File: src/rtl/adc_pkg.sv
// Shared definitions for the multi-channel serial ADC capture block:
// FSM state encoding and the counter-width helper.
package adc_pkg;

   // Capture sequencer states
   typedef enum logic [2:0] {
      IDLE    = 3'd0,
      CONVERT = 3'd1,
      SCK_HI  = 3'd2,
      SCK_LO  = 3'd3,
      DONE    = 3'd4
   } adc_state_e;

   // Ceiling log2, used to size counters from elaboration-time constants
   function automatic int clog2(input int value);
      int r;
      r = 0;
      for (int i = 0; i < 31; i++) begin
         if ((1 << i) < value) r = i + 1;
      end
      return r;
   endfunction

endpackage

File: src/rtl/adc_shift_rx.sv
// Per-channel serial receiver: MSB-first shift register loaded one bit per
// SCK pulse. Older (lead) bits fall off the top once the register is full.
module adc_shift_rx #(
   parameter int W = 12
) (
   input  logic         clk,
   input  logic         rstn,
   input  logic         shift_en,
   input  logic         sdo,
   output logic [W-1:0] pdata
);

   logic [W-1:0] shreg_q, shreg_d;

   // Next shift-register contents: shift left, new bit enters at the LSB
   always_comb begin
      shreg_d = shreg_q;
      if (shift_en) shreg_d = (shreg_q << 1) | W'(sdo);
   end

   // Shift-register storage
   always_ff @(posedge clk or negedge rstn) begin
      if (!rstn) shreg_q <= '0;
      else       shreg_q <= shreg_d;
   end

   assign pdata = shreg_q;

endmodule

File: src/rtl/adc_capture_multi.sv
// Multi-channel laser-pulse ADC capture. One CNV/SCK pair is shared by
// NUM_CH serial ADCs; all SDO lines are shifted in lock-step.
// Optional feature macro: ADC_PEAK_HOLD_EN enables per-channel peak hold.
// Without it peak_data is tied to zero and clear_peak has no effect.
//
// Handshake: sample_valid is a one-cycle strobe with no back-pressure; the
// cycle it is high, sample_data already holds the new words and stays
// stable until the next strobe. busy covers trigger edge to sample_valid.
module adc_capture_multi
   import adc_pkg::*;
#(
   parameter int NUM_CH    = 2,
   parameter int DATA_W    = 12,
   parameter int LEAD_BITS = 2,
   parameter int OUT_W     = 16,
   parameter int CONV_CYC  = 22,
   parameter int SCK_DIV   = 1
) (
   input  logic                    clk,
   input  logic                    rstn,
   input  logic                    trigger,
   input  logic                    clear_peak,
   input  logic [NUM_CH-1:0]       adc_sdo,
   output logic                    adc_convert,
   output logic                    adc_sck,
   output logic                    busy,
   output logic                    sample_valid,
   output logic [NUM_CH*OUT_W-1:0] sample_data,
   output logic                    overrun,
   output logic [NUM_CH*OUT_W-1:0] peak_data
);

   localparam int NBITS   = LEAD_BITS + DATA_W;
   localparam int BIT_W   = clog2(NBITS + 1);
   localparam int CYC_MAX = (CONV_CYC > SCK_DIV) ? CONV_CYC : SCK_DIV;
   localparam int CYC_W   = clog2(CYC_MAX + 1);

   localparam logic [CYC_W-1:0] CONV_LAST = CYC_W'(CONV_CYC - 1);
   localparam logic [CYC_W-1:0] SCK_LAST  = CYC_W'(SCK_DIV - 1);
   localparam logic [BIT_W-1:0] BIT_LAST  = BIT_W'(NBITS - 1);

   adc_state_e               state_q, state_d;
   logic [CYC_W-1:0]         cyc_cnt_q, cyc_cnt_d;
   logic [BIT_W-1:0]         bit_cnt_q, bit_cnt_d;
   logic                     trigger_dly_q, trigger_dly_d;
   logic                     adc_convert_q, adc_convert_d;
   logic                     adc_sck_q, adc_sck_d;
   logic                     busy_q, busy_d;
   logic                     sample_valid_q, sample_valid_d;
   logic                     overrun_q, overrun_d;
   logic [NUM_CH*OUT_W-1:0]  sample_data_q, sample_data_d;

   logic                     trig_edge;
   logic                     shift_en;
   logic [DATA_W-1:0]        rx_data [NUM_CH];
   logic [NUM_CH*OUT_W-1:0]  rx_packed;

   assign trig_edge = trigger & ~trigger_dly_q;

   // One receiver per channel, all clocked by the same shift strobe
   for (genvar k = 0; k < NUM_CH; k++) begin : g_rx
      adc_shift_rx #(.W(DATA_W)) u_rx (
         .clk      (clk),
         .rstn     (rstn),
         .shift_en (shift_en),
         .sdo      (adc_sdo[k]),
         .pdata    (rx_data[k])
      );
   end

   // Zero-extend each channel's received word into the output layout
   always_comb begin
      rx_packed = '0;
      for (int k = 0; k < NUM_CH; k++) begin
         rx_packed[k*OUT_W +: OUT_W] = OUT_W'(rx_data[k]);
      end
   end

   // Sequencer next-state and registered-output logic. The result is
   // published on the transition into DONE so the strobe lands exactly
   // one conversion-plus-readout after the trigger edge.
   always_comb begin
      state_d        = state_q;
      cyc_cnt_d      = cyc_cnt_q;
      bit_cnt_d      = bit_cnt_q;
      trigger_dly_d  = trigger;
      adc_convert_d  = adc_convert_q;
      busy_d         = busy_q;
      sample_valid_d = 1'b0;
      sample_data_d  = sample_data_q;
      overrun_d      = trig_edge && (state_q != IDLE);
      shift_en       = 1'b0;

      case (state_q)
         IDLE: begin
            adc_convert_d = 1'b1;
            busy_d        = 1'b0;
            if (trig_edge) begin
               adc_convert_d = 1'b0;
               busy_d        = 1'b1;
               cyc_cnt_d     = '0;
               bit_cnt_d     = '0;
               state_d       = CONVERT;
            end
         end
         CONVERT: begin
            if (cyc_cnt_q == CONV_LAST) begin
               cyc_cnt_d = '0;
               state_d   = SCK_HI;
            end else begin
               cyc_cnt_d = cyc_cnt_q + CYC_W'(1);
            end
         end
         SCK_HI: begin
            if (cyc_cnt_q == SCK_LAST) begin
               cyc_cnt_d = '0;
               shift_en  = 1'b1;
               state_d   = SCK_LO;
            end else begin
               cyc_cnt_d = cyc_cnt_q + CYC_W'(1);
            end
         end
         SCK_LO: begin
            if (cyc_cnt_q == SCK_LAST) begin
               cyc_cnt_d = '0;
               bit_cnt_d = bit_cnt_q + BIT_W'(1);
               if (bit_cnt_q == BIT_LAST) begin
                  state_d        = DONE;
                  sample_valid_d = 1'b1;
                  sample_data_d  = rx_packed;
                  busy_d         = 1'b0;
                  adc_convert_d  = 1'b1;
               end else begin
                  state_d = SCK_HI;
               end
            end else begin
               cyc_cnt_d = cyc_cnt_q + CYC_W'(1);
            end
         end
         DONE: begin
            state_d = IDLE;
         end
         default: begin
            state_d = IDLE;
         end
      endcase

      adc_sck_d = (state_d == SCK_HI);
   end

   // Sequencer and output registers
   always_ff @(posedge clk or negedge rstn) begin
      if (!rstn) begin
         state_q        <= IDLE;
         cyc_cnt_q      <= '0;
         bit_cnt_q      <= '0;
         trigger_dly_q  <= 1'b0;
         adc_convert_q  <= 1'b0;
         adc_sck_q      <= 1'b0;
         busy_q         <= 1'b0;
         sample_valid_q <= 1'b0;
         overrun_q      <= 1'b0;
         sample_data_q  <= '0;
      end else begin
         state_q        <= state_d;
         cyc_cnt_q      <= cyc_cnt_d;
         bit_cnt_q      <= bit_cnt_d;
         trigger_dly_q  <= trigger_dly_d;
         adc_convert_q  <= adc_convert_d;
         adc_sck_q      <= adc_sck_d;
         busy_q         <= busy_d;
         sample_valid_q <= sample_valid_d;
         overrun_q      <= overrun_d;
         sample_data_q  <= sample_data_d;
      end
   end

   assign adc_convert  = adc_convert_q;
   assign adc_sck      = adc_sck_q;
   assign busy         = busy_q;
   assign sample_valid = sample_valid_q;
   assign sample_data  = sample_data_q;
   assign overrun      = overrun_q;

`ifdef ADC_PEAK_HOLD_EN
   logic [NUM_CH*OUT_W-1:0] peak_q, peak_d;

   // Running unsigned maximum per channel; a clear coinciding with a new
   // sample restarts the maximum from that sample
   always_comb begin
      peak_d = peak_q;
      for (int k = 0; k < NUM_CH; k++) begin
         if (clear_peak) begin
            peak_d[k*OUT_W +: OUT_W] = sample_valid_q ? sample_data_q[k*OUT_W +: OUT_W]
                                                      : '0;
         end else if (sample_valid_q &&
                      (sample_data_q[k*OUT_W +: OUT_W] > peak_q[k*OUT_W +: OUT_W])) begin
            peak_d[k*OUT_W +: OUT_W] = sample_data_q[k*OUT_W +: OUT_W];
         end
      end
   end

   // Peak storage
   always_ff @(posedge clk or negedge rstn) begin
      if (!rstn) peak_q <= '0;
      else       peak_q <= peak_d;
   end

   assign peak_data = peak_q;
`else
   logic unused_clear_peak;
   assign unused_clear_peak = clear_peak;
   assign peak_data         = '0;
`endif

endmodule

File: config.mk
export PLATFORM = ihp-sg13g2
export DESIGN_NAME = adc_capture_multi
export DESIGN_NICKNAME = d
export VERILOG_FILES = /design/src/rtl/adc_pkg.sv /design/src/rtl/adc_shift_rx.sv /design/src/rtl/adc_capture_multi.sv
export SDC_FILE = /design/constraint.sdc
export NUM_CORES = 1
export LEC_CHECK = 0
export ABC_AREA = 1
export BUFFER_PORTS_ARGS = -buffer_cell sg13g2_buf_2
export CAP_MARGIN = 15
export CORE_MARGIN = 17
export CORE_UTILIZATION = 48
export CTS_BUF_LIST = sg13g2_buf_16
export DETAILED_ROUTE_END_ITERATION = 6
export GPL_ROUTABILITY_DRIVEN = 1
export PLACE_DENSITY = 0.83
export SETUP_SLACK_MARGIN = 0.3
export SKIP_CTS_REPAIR_TIMING = 1
export SYNTH_ARGS = -nofsm -noshare
export SYNTH_HDL_FRONTEND = slang
export SYNTH_SLANG_ARGS = --single-unit
File: constraint.sdc
create_clock -name clk -period 0.86 [get_ports clk]
set_clock_uncertainty 0.05 [all_clocks]
set_input_delay 0.043 -clock clk [delete_from_list [all_inputs] [get_ports clk]]
set_output_delay 0.043 -clock clk [all_outputs]
set_load 0.1 [all_outputs]
**After elaboration in Yosys (flattened, before gate mapping)**

Cells that the tools add are included.

- $add $sub $neg: 2
- Equal/unequal tests: 9
- Muxes and demuxes: 26
- Bitwise gates (word level): 4
- Reduce and logical (&&, ||, !) cells: 11

Operators by type and width:

| cell | count |
|---|---|
| 12-bit by 1-bit OR with 12-bit output | 2 |
| 3-bit two-way mux | 5 |
| 5-bit two-way mux | 3 |
| 5-bit one-hot mux with 3 select lines | 1 |
| 3-bit one-hot mux with 4 select lines | 1 |
| 1-bit two-way mux | 11 |
| 3-bit by 2-bit equality test with 1-bit output, second input constant | 3 |
| 3-bit AND reduction | 3 |
| 4-bit two-way mux | 2 |
| 4-bit one-hot mux with 2 select lines | 1 |
| 2-bit != test, second input constant | 3 |
| 3-bit nonzero test | 2 |
| 5-bit by 1-bit adder with 5-bit output, second input constant | 1 |
| 5-bit equality test, second input constant | 1 |
| 5-bit zero test | 1 |
| 4-bit by 1-bit adder with 4-bit output, second input constant | 1 |
| 4-bit equality test, second input constant | 1 |
| 1-bit one-hot mux with 2 select lines | 2 |
| 3-bit by 1-bit equality test with 1-bit output, second input constant | 1 |
| 3-bit zero test | 1 |
| 2-bit AND reduction | 1 |
| 2-bit nonzero test | 1 |
| 2-bit OR reduction | 1 |
| 1-bit bitwise AND | 1 |
| other kinds (2) | 2 |

- Bits in registers: 66
- Bits of input ports: 6
- Output and inout port bits: 69
- Word-level logic and storage cells: 64

**Depth between registers and ports, before layout**

Gate-level depths: netlist of run 1.

- Depth in word-level cells: 5
- Gate-level depth with buffers: 8
- Mapped depth without buffers: 7

**Cells and area by module**

A second synthesis of run 1 with hierarchy kept.

- Cells, all modules: 358
- Area total of the unflattened synthesis: 5,740.7 sq um

By module, submodules not included:

| module | instances | cells each | area an instance (sq um) | seq. area each (sq um) |
|---|---|---|---|---|
| adc_capture_multi | 1 | 256 | 3,737.6 | 2,008.5 |
| adc_shift_rx | 2 | 51 | 1,001.5 | 587.9 |

**Worst setup path before layout of run 1**

OpenSTA, ideal clock, no wires.

- Path type: reg2reg
- Start: register sample_valid (netlist name)
- End: register adc_convert_q (netlist: adc_convert)
- Library setup time: 0.121 ns
- Arrival: 1.065 ns
- Required time: 0.689 ns
- Setup slack: -0.376 ns
- Stages on the path, launching flop included: 7
- Buffers on the path: 2
- Period minus slack after synthesis: 1.236 ns
- Cells stage by stage: dfrbpq_1 nor3_2 nand3_1 buf_4 buf_4 nand3_1 nand2_1

RTL lines:

| what | line | source |
|---|---|---|
| end signal, assigned | adc_capture_multi.sv:169 | `adc_convert_q <= adc_convert_d;` |
| end, declared | adc_capture_multi.sv:46 | `logic adc_convert_q, adc_convert_d;` |

**Worst setup path after layout of run 1**

- Start: register cyc_cnt_q[3]
- End: register sample_data_q[8] (netlist: sample_data[8])

- Longest elaborated chain between the ends: 2

RTL lines:

| what | line | source |
|---|---|---|
| start, declared | adc_capture_multi.sv:43 | `logic [CYC_W-1:0] cyc_cnt_q, cyc_cnt_d;` |
| start signal, assigned | adc_capture_multi.sv:166 | `cyc_cnt_q <= cyc_cnt_d;` |
| 5-bit zero test | adc_capture_multi.sv:124 | `if (cyc_cnt_q == SCK_LAST) begin` |
| 3-bit AND reduction (no source line) | -- |  |
| end signal, assigned | adc_capture_multi.sv:174 | `sample_data_q <= sample_data_d;` |
| end, declared | adc_capture_multi.sv:51 | `logic [NUM_CH*OUT_W-1:0] sample_data_q, sample_data_d;` |

No other way between the ends.
A chain may end at the register's enable or synchronous reset.

==> results.py, run 1 <==
metrics = {
    "worst_hold_path": {
        "hp-class": "input pin to async pin",
    },
    "layout": {
        "area_delta_synth_final_pct": 60.96,
        "drive_above_1_share_pct": 30.08,
        "antenna_cells": 0,
        "fillers": 349,
        "final_cell_mix": "buf_1 (62), nand2_1 (59), inv_1 (50)",
        "layout_commonest_cell": "buf_1",
        "fin_nets": 475,
    },
    "yosys": {
        "synth-seq-area-share_pct": 60.21,
        "post-synth-top-area-cell": "dfrbpq_1",
        "muxShareOfSynthArea_pct": 0,
        "synth_cells": 328,
        "synth_xor_area_share_pct": 0.2744,
        "synth_top_area_share_pct": 60.21,
        "synth-compound-area-share_pct": 10.22,
        "synth-seq-cells": 65,
        "synth_comb_area_leader": "simple AND/OR/NAND/NOR gates",
        "ys_types": 22,
        "yosysWarnings": 1,
        "netlist_top_cells_area": "dfrbpq_1 (60%), nand2_1 (9.3%), o21ai_1 (8.2%)",
        "synth-simple-area-share_pct": 16.91,
        "syn_area_per_cell_um2": 16.12,
        "syn_area_um2": 5289,
    },
    "critical_path": {
        "reg2reg_depth": 6,
        "cp.arrival_ns": 1.13,
        "rr_endpoint": "sample_data[8]$_DFFE_PN0P_",
        "crit_path_end_kind": "register",
        "crit_end": "sample_data[8]$_DFFE_PN0P_",
        "r2r_start": "cyc_cnt_q[3]$_DFFE_PN0P_",
        "worstSetupPathType": "register to register",
        "cp-startpoint": "cyc_cnt_q[3]$_DFFE_PN0P_",
        "cp.required_ns": 0.88,
        "cp-start-kind": "register",
        "crit_fanout": 7,
        "reg2reg_slack_ns": -0.25,
    },
    "route": {
        "drtIter0Drc": 281,
        "vias": 2661,
        "ant_nets": 0,
        "wire_per_inst_um": 27.26,
        "drt-pass1-iter-count": 4,
        "via_per_inst": 5.521,
        "wl_um": 13140,
        "post-route-drc-count": 0,
    },
    "power": {
        "p_seq_share_pct": 43.3,
        "p_leak_nw": 247.4,
        "power.density_nw_per_um2": 1238,
        "p_clk_share_pct": 38.3,
        "internal_power_mw": 8.040,
        "p_comb_share_pct": 18.3,
        "finalPower_mw": 10.54,
        "switching_share_pct": 23.74,
        "peakVddDrop_v": 0.01406,
        "power.switching_mw": 2.502,
    },
    "die": {
        "die_h_um": 139.0,
        "ios": 75,
        "rows": 27,
        "coreArea_um2": 10680,
        "die_x_um": 139.0,
        "die_area_um2": 19310,
        "tap_cells": 0,
        "start_util_pct": 49.52,
    },
    "sta": {
        "fin_crit_ns": 1.106,
        "holdWs_ns": 0.04258,
        "period_share_pct": 128.7,
        "rsz0062_at_grt": "yes",
        "drv_fanout": 1,
        "setup_viol_count_final": 63,
        "setup_slack_ns": -0.2465,
        "relSlewSlack_pct": 92.50,
        "tightest_slew_ns": 0.1881,
        "fmax_mhz": 903.8,
        "final_max_slew_viol_count": 0,
        "hold_violations": 0,
    },
    "placement": {
        "pre_cts_ws_ns": -0.1654,
        "gp_congestion": 0.5075,
        "hpwl_um": 7248,
        "port_buffers": 33,
    },
    "global_route": {
        "grt_max_degree": 17,
        "grt_pass1_wl_um": 15400,
        "grt_overflow": 0,
        "grt_pass1_vias": 2398,
        "antenna_found_initial": 0,
        "grt_usage_pct": 7.173,
    },
    "clock_network": {
        "cts.sinks": 65,
        "clock_path_buffers": 2,
        "cts-root-buf": "buf_16",
        "clk_pin_slew_worst_paths_ns": 0.02,
        "clk_latency_ns": 0.22,
        "h-tree-depth": 4,
        "cts_tree": "built",
        "cts_buffers": 17,
    },
    "status": {
        "violations": "max-fanout violations, negative setup slack",
        "status": "complete, but fails checks",
    },
    "job": {
        "cap_viol_max_count": 0,
    },
}
cell type report:
type | instances | area (um2) | share of cell area (%)
Multi-Input combinational cell | 172 | 1542 | 18.12
Sequential cell | 65 | 3239 | 38.04
Clock buffer | 17 | 771.1 | 9.058
Tie cell | 40 | 290.3 | 3.410
Inverter | 39 | 219.5 | 2.579
Clock inverter | 15 | 81.65 | 0.9591
Timing Repair Buffer | 134 | 2370 | 27.83
worst min path at each step:
stage / from / endpoint / slack, ns
4_1_cts: trigger / trigger_dly_q$_DFF_PN0_ / -0.13
3_3_place_gp: trigger / trigger_dly_q$_DFF_PN0_ / 0.09
3_5_place_dp: trigger / trigger_dly_q$_DFF_PN0_ / 0.1
6_report: rstn / g_rx[1].u_rx.pdata[6]$_DFFE_PN0P_ / 0.04
2_1_floorplan: trigger / trigger_dly_q$_DFF_PN0_ / 0.03
5_1_grt: rstn / g_rx[1].u_rx.pdata[6]$_DFFE_PN0P_ / 0.03
cells in the mapped netlist:
master,number
nand2_1,68
dfrbpq_1,65
o21ai_1,48
buf_1,42
inv_1,39
nor2_1,13
nand3_1,11
a21oi_1,9
buf_4,9
nand2b_1,6
nor3_1,4
nand4_1,2
nor2b_1,2
nor3_2,2
a21o_1,1
a22oi_1,1
and2_1,1
nand2_2,1
nor2_2,1
nor2b_2,1
tielo,1
xor2_1,1
power groups by stage:
stage	Combinational (mW)	Clock (mW)	Sequential, mW
after CTS	1.46	4.04	4.50
final	1.93	4.04	4.57
after detailed placement	1.44	0	4.52
after global placement	1.40	0	4.52
after floorplan	0.791	0	4.78
after global routing	2.06	4.20	4.58
per-stage QoR:
stage / cells / instance area [um2] / utilization, % / TNS (ns)
2_1_floorplan: 367 / 5588 / - / -9.363
3_3_place_gp: 418 / 6122 / 57.32 / -5.173
3_5_place_dp: 418 / 6122 / 57.32 / -7.245
4_1_cts: 450 / 6975 / 65.31 / -8.920
5_1_grt: 482 / 8513 / 79.71 / -14.91
6_report: 482 / 8513 / 79.71 / -10.82
sequential cells by signal (all words and copies together) (netlist names), 2 cells and up:
signal,flops
cyc_cnt_q,5
g_rx.u_rx.pdata,24
bit_cnt_q,4
state_q,2
sample_data,24
critical path: stages, from the launching register on:
cell and delay, ns:
dfrbpq_1 0.19, nor2_2 0.08, nor2b_2 0.13, nand3_1 0.16, buf_4 0.15, buf_8 0.09
o21ai_1 0.11
cells by family after synthesis:
group | after synthesis
flip-flops | 65
AO/OA/AOI/OAI | 59
other | 1
AND/OR/NAND/NOR | 112
XOR/XNOR | 1
buffers and inverters | 90
metal layers:
metal	GRT usage [%]	vias up	wire (um)	share of wire, %
Metal5	0	-	2	0.015
Metal4	0	2	840	6.4
Metal3	10.41	121	4407	34
Metal2	19.40	1228	7889	60
Metal1	-	1310	-	-
Power figures use the tool's default switching activity.
==> run 2: changes to the inputs <==
--- a/config.mk
+++ b/config.mk
@@ -8,12 +8,14 @@
 export ABC_AREA = 1
 export BUFFER_PORTS_ARGS = -buffer_cell sg13g2_buf_2
 export CAP_MARGIN = 15
+export CELL_PAD_IN_SITES_DETAIL_PLACEMENT = 0
+export CELL_PAD_IN_SITES_GLOBAL_PLACEMENT = 1
 export CORE_MARGIN = 17
-export CORE_UTILIZATION = 48
+export CORE_UTILIZATION = 38
 export CTS_BUF_LIST = sg13g2_buf_16
 export DETAILED_ROUTE_END_ITERATION = 6
 export GPL_ROUTABILITY_DRIVEN = 1
-export PLACE_DENSITY = 0.83
+export PLACE_DENSITY = 0.84
 export SETUP_SLACK_MARGIN = 0.3
 export SKIP_CTS_REPAIR_TIMING = 1
 export SYNTH_ARGS = -nofsm -noshare
==> run 2 against run 1 <==
  * The run ends with negative hold slack, max-fanout violations, negative setup slack unresolved
  * Die area increased by 20%
  * Register-to-register slack improved by 0.06 ns
  * Power about the same
  * Final cell count decreased by 1.2%
  * Final area increased by 2.5%
  * Non-clock buffer count decreased by 6
  * First-iteration DRC count decreased by 60%
  * Utilization decreased by 14 points
  * Worst hold slack got worse by 0.065 ns
  * Via count decreased by 8.5%
  * Sequential power about the same
  * Highest routed layer is now Metal4
==> results.py, run 2 (synthesized netlist as in run 1, its figures left out) <==
metrics = {
    "sta": {
        "period_share_pct": 121.2,
        "tightest_slew_ns": 0.2422,
        "hold_violations": 1,
        "drv_fanout": 1,
        "final_max_slew_viol_count": 0,
        "tns_ns": -8.680,
        "relSlewSlack_pct": 90.34,
        "fmax_mhz": 959.3,
        "rsz0062_at_grt": "yes",
        "holdWs_ns": -0.02208,
        "setup_viol_count_final": 63,
        "fin_crit_ns": 1.042,
        "setup_slack_ns": -0.1824,
    },
    "global_route": {
        "metal4_usage_pct": 0,
        "grt_max_degree": 17,
        "grt_pass1_wl_um": 14880,
        "use_metal2_pct": 14.46,
        "antenna_found_initial": 0,
        "metal3_usage_pct": 8.843,
        "grt_overflow": 0,
        "grt_pass1_vias": 2430,
        "grt_usage_pct": 5.655,
        "grt-busiest-layer": "Metal2",
    },
    "critical_path": {
        "r2r_start": "state_q[1]$_DFF_PN0_",
        "cp-start-kind": "register",
        "cp.required_ns": 0.88,
        "crit_fanout": 7,
        "rr_endpoint": "sample_data[27]$_DFFE_PN0P_",
        "cp-startpoint": "state_q[1]$_DFF_PN0_",
        "worstSetupPathType": "register to register",
        "reg2reg_depth": 7,
        "cp.arrival_ns": 1.06,
        "crit_path_end_kind": "register",
        "reg2reg_slack_ns": -0.18,
    },
    "clock_network": {
        "cts.sinks": 65,
        "clock_path_buffers": 2,
        "clk_pin_slew_worst_paths_ns": 0.02,
        "clk_latency_ns": 0.21,
        "cts_buffers": 17,
        "h-tree-depth": 4,
        "cts-root-buf": "buf_16",
        "cts_tree": "built",
    },
    "die": {
        "rows": 30,
        "ios": 75,
        "tap_cells": 0,
        "die_h_um": 152.0,
        "start_util_pct": 39.66,
        "coreArea_um2": 13340,
        "die_area_um2": 23100,
        "die_x_um": 152.0,
    },
    "worst_hold_path": {
        "min_path_cells": 3,
        "hold_start": "adc_sdo[0]",
        "hp-class": "input pin to register",
        "hold_end": "g_rx[0].u_rx.pdata[0]$_DFFE_PN0P_",
    },
    "power": {
        "power.density_nw_per_um2": 1208,
        "peakVddDrop_v": 0.009999,
        "p_leak_nw": 398.3,
        "finalPower_mw": 10.54,
    },
    "status": {
        "violations": "negative hold slack, max-fanout violations, negative setup slack",
        "status": "complete, but fails checks",
    },
    "layout": {
        "area_delta_synth_final_pct": 64.94,
        "final_cell_mix": "buf_1 (59), nand2_1 (55), buf_16 (53)",
        "drive_above_1_share_pct": 31.72,
        "fin_nets": 469,
        "seq_area_um2": 3242,
        "fin_util_pct": 65.42,
        "multiInputGateArea_um2": 1575,
        "stdcell_count": 476,
        "antenna_cells": 0,
        "fillers": 575,
        "layout_commonest_cell": "buf_1",
    },
    "placement": {
        "port_buffers": 33,
        "pre_cts_ws_ns": -0.1565,
        "hpwl_um": 7225,
        "gp_congestion": 0.4894,
        "dp_cells": 419,
    },
    "route": {
        "vias": 2434,
        "wire_per_inst_um": 22.45,
        "wl_um": 10690,
        "ant_nets": 0,
        "via_per_inst": 5.113,
        "post-route-drc-count": 0,
        "drtIter0Drc": 111,
        "drt-pass1-iter-count": 4,
    },
    "job": {
        "cap_viol_max_count": 0,
    },
}
## run 2: cell types whose count changed in the layout (fill, tap and decap cells not counted), moves of 3 or more
cell	before	now
buf_2	19	15
buf_8	12	9
buf_16	45	53
nand2_2	10	14
nand2_1	59	55
buf_4	10	7
buf_1	62	59
a21oi_2	2	5
inv_2	4	1
a21oi_1	7	4
## run 2: layout make-up
type	instances	share of cell area (%)
clock buffer	17	8.839
clock inverter	15	0.9359
multi-input combinational	172	18.05
inverter	39	2.517
timing repair buffer	128	29.16
sequential	65	37.17
tie	40	3.328
## run 2: worst max-delay path by stage
stage          cells past startpoint                                 to
2_1_floorplan                      6        sample_data[22]$_DFFE_PN0P_
3_3_place_gp                       6  g_rx[1].u_rx.pdata[7]$_DFFE_PN0P_
3_5_place_dp                       6           bit_cnt_q[1]$_DFFE_PN0P_
4_1_cts                            6        sample_data[18]$_DFFE_PN0P_
5_1_grt                            7         sample_data[9]$_DFFE_PN0P_
6_report                           7        sample_data[27]$_DFFE_PN0P_
## run 2: routing by layer
layer	wire, um	part of all wire (%)	vias to the layer above
Metal3	4094	38	63
Metal5	0	0	-
Metal1	-	-	1304
Metal4	341	3.2	0
Metal2	6251	58	1067
## run 2: worst max-delay path, stage by stage, from the launching register on
cell	delay (ns)
dfrbpq_2	0.19
inv_4	0.03
nor3_2	0.14
nand3_1	0.12
buf_4	0.12
buf_16	0.09
buf_8	0.07
o21ai_1	0.09
## run 2: power breakdown
part	total, mW	internal (mW)	switching (mW)
logic	1.93	0.722	1.20
registers	4.58	4.46	0.125
clock network	4.03	2.90	1.13
## run 2: through the flow
| step | instance area (um2) | hold WS [ns] |
|---|---|---|
| final | 8724 | -0.02208 |
| after CTS | 7009 | -0.1296 |
| after floorplan | 5588 | 0.02523 |
| after global routing | 8724 | -0.02982 |
| after detailed placement | 6156 | 0.09570 |
| after global placement | 6156 | 0.09481 |
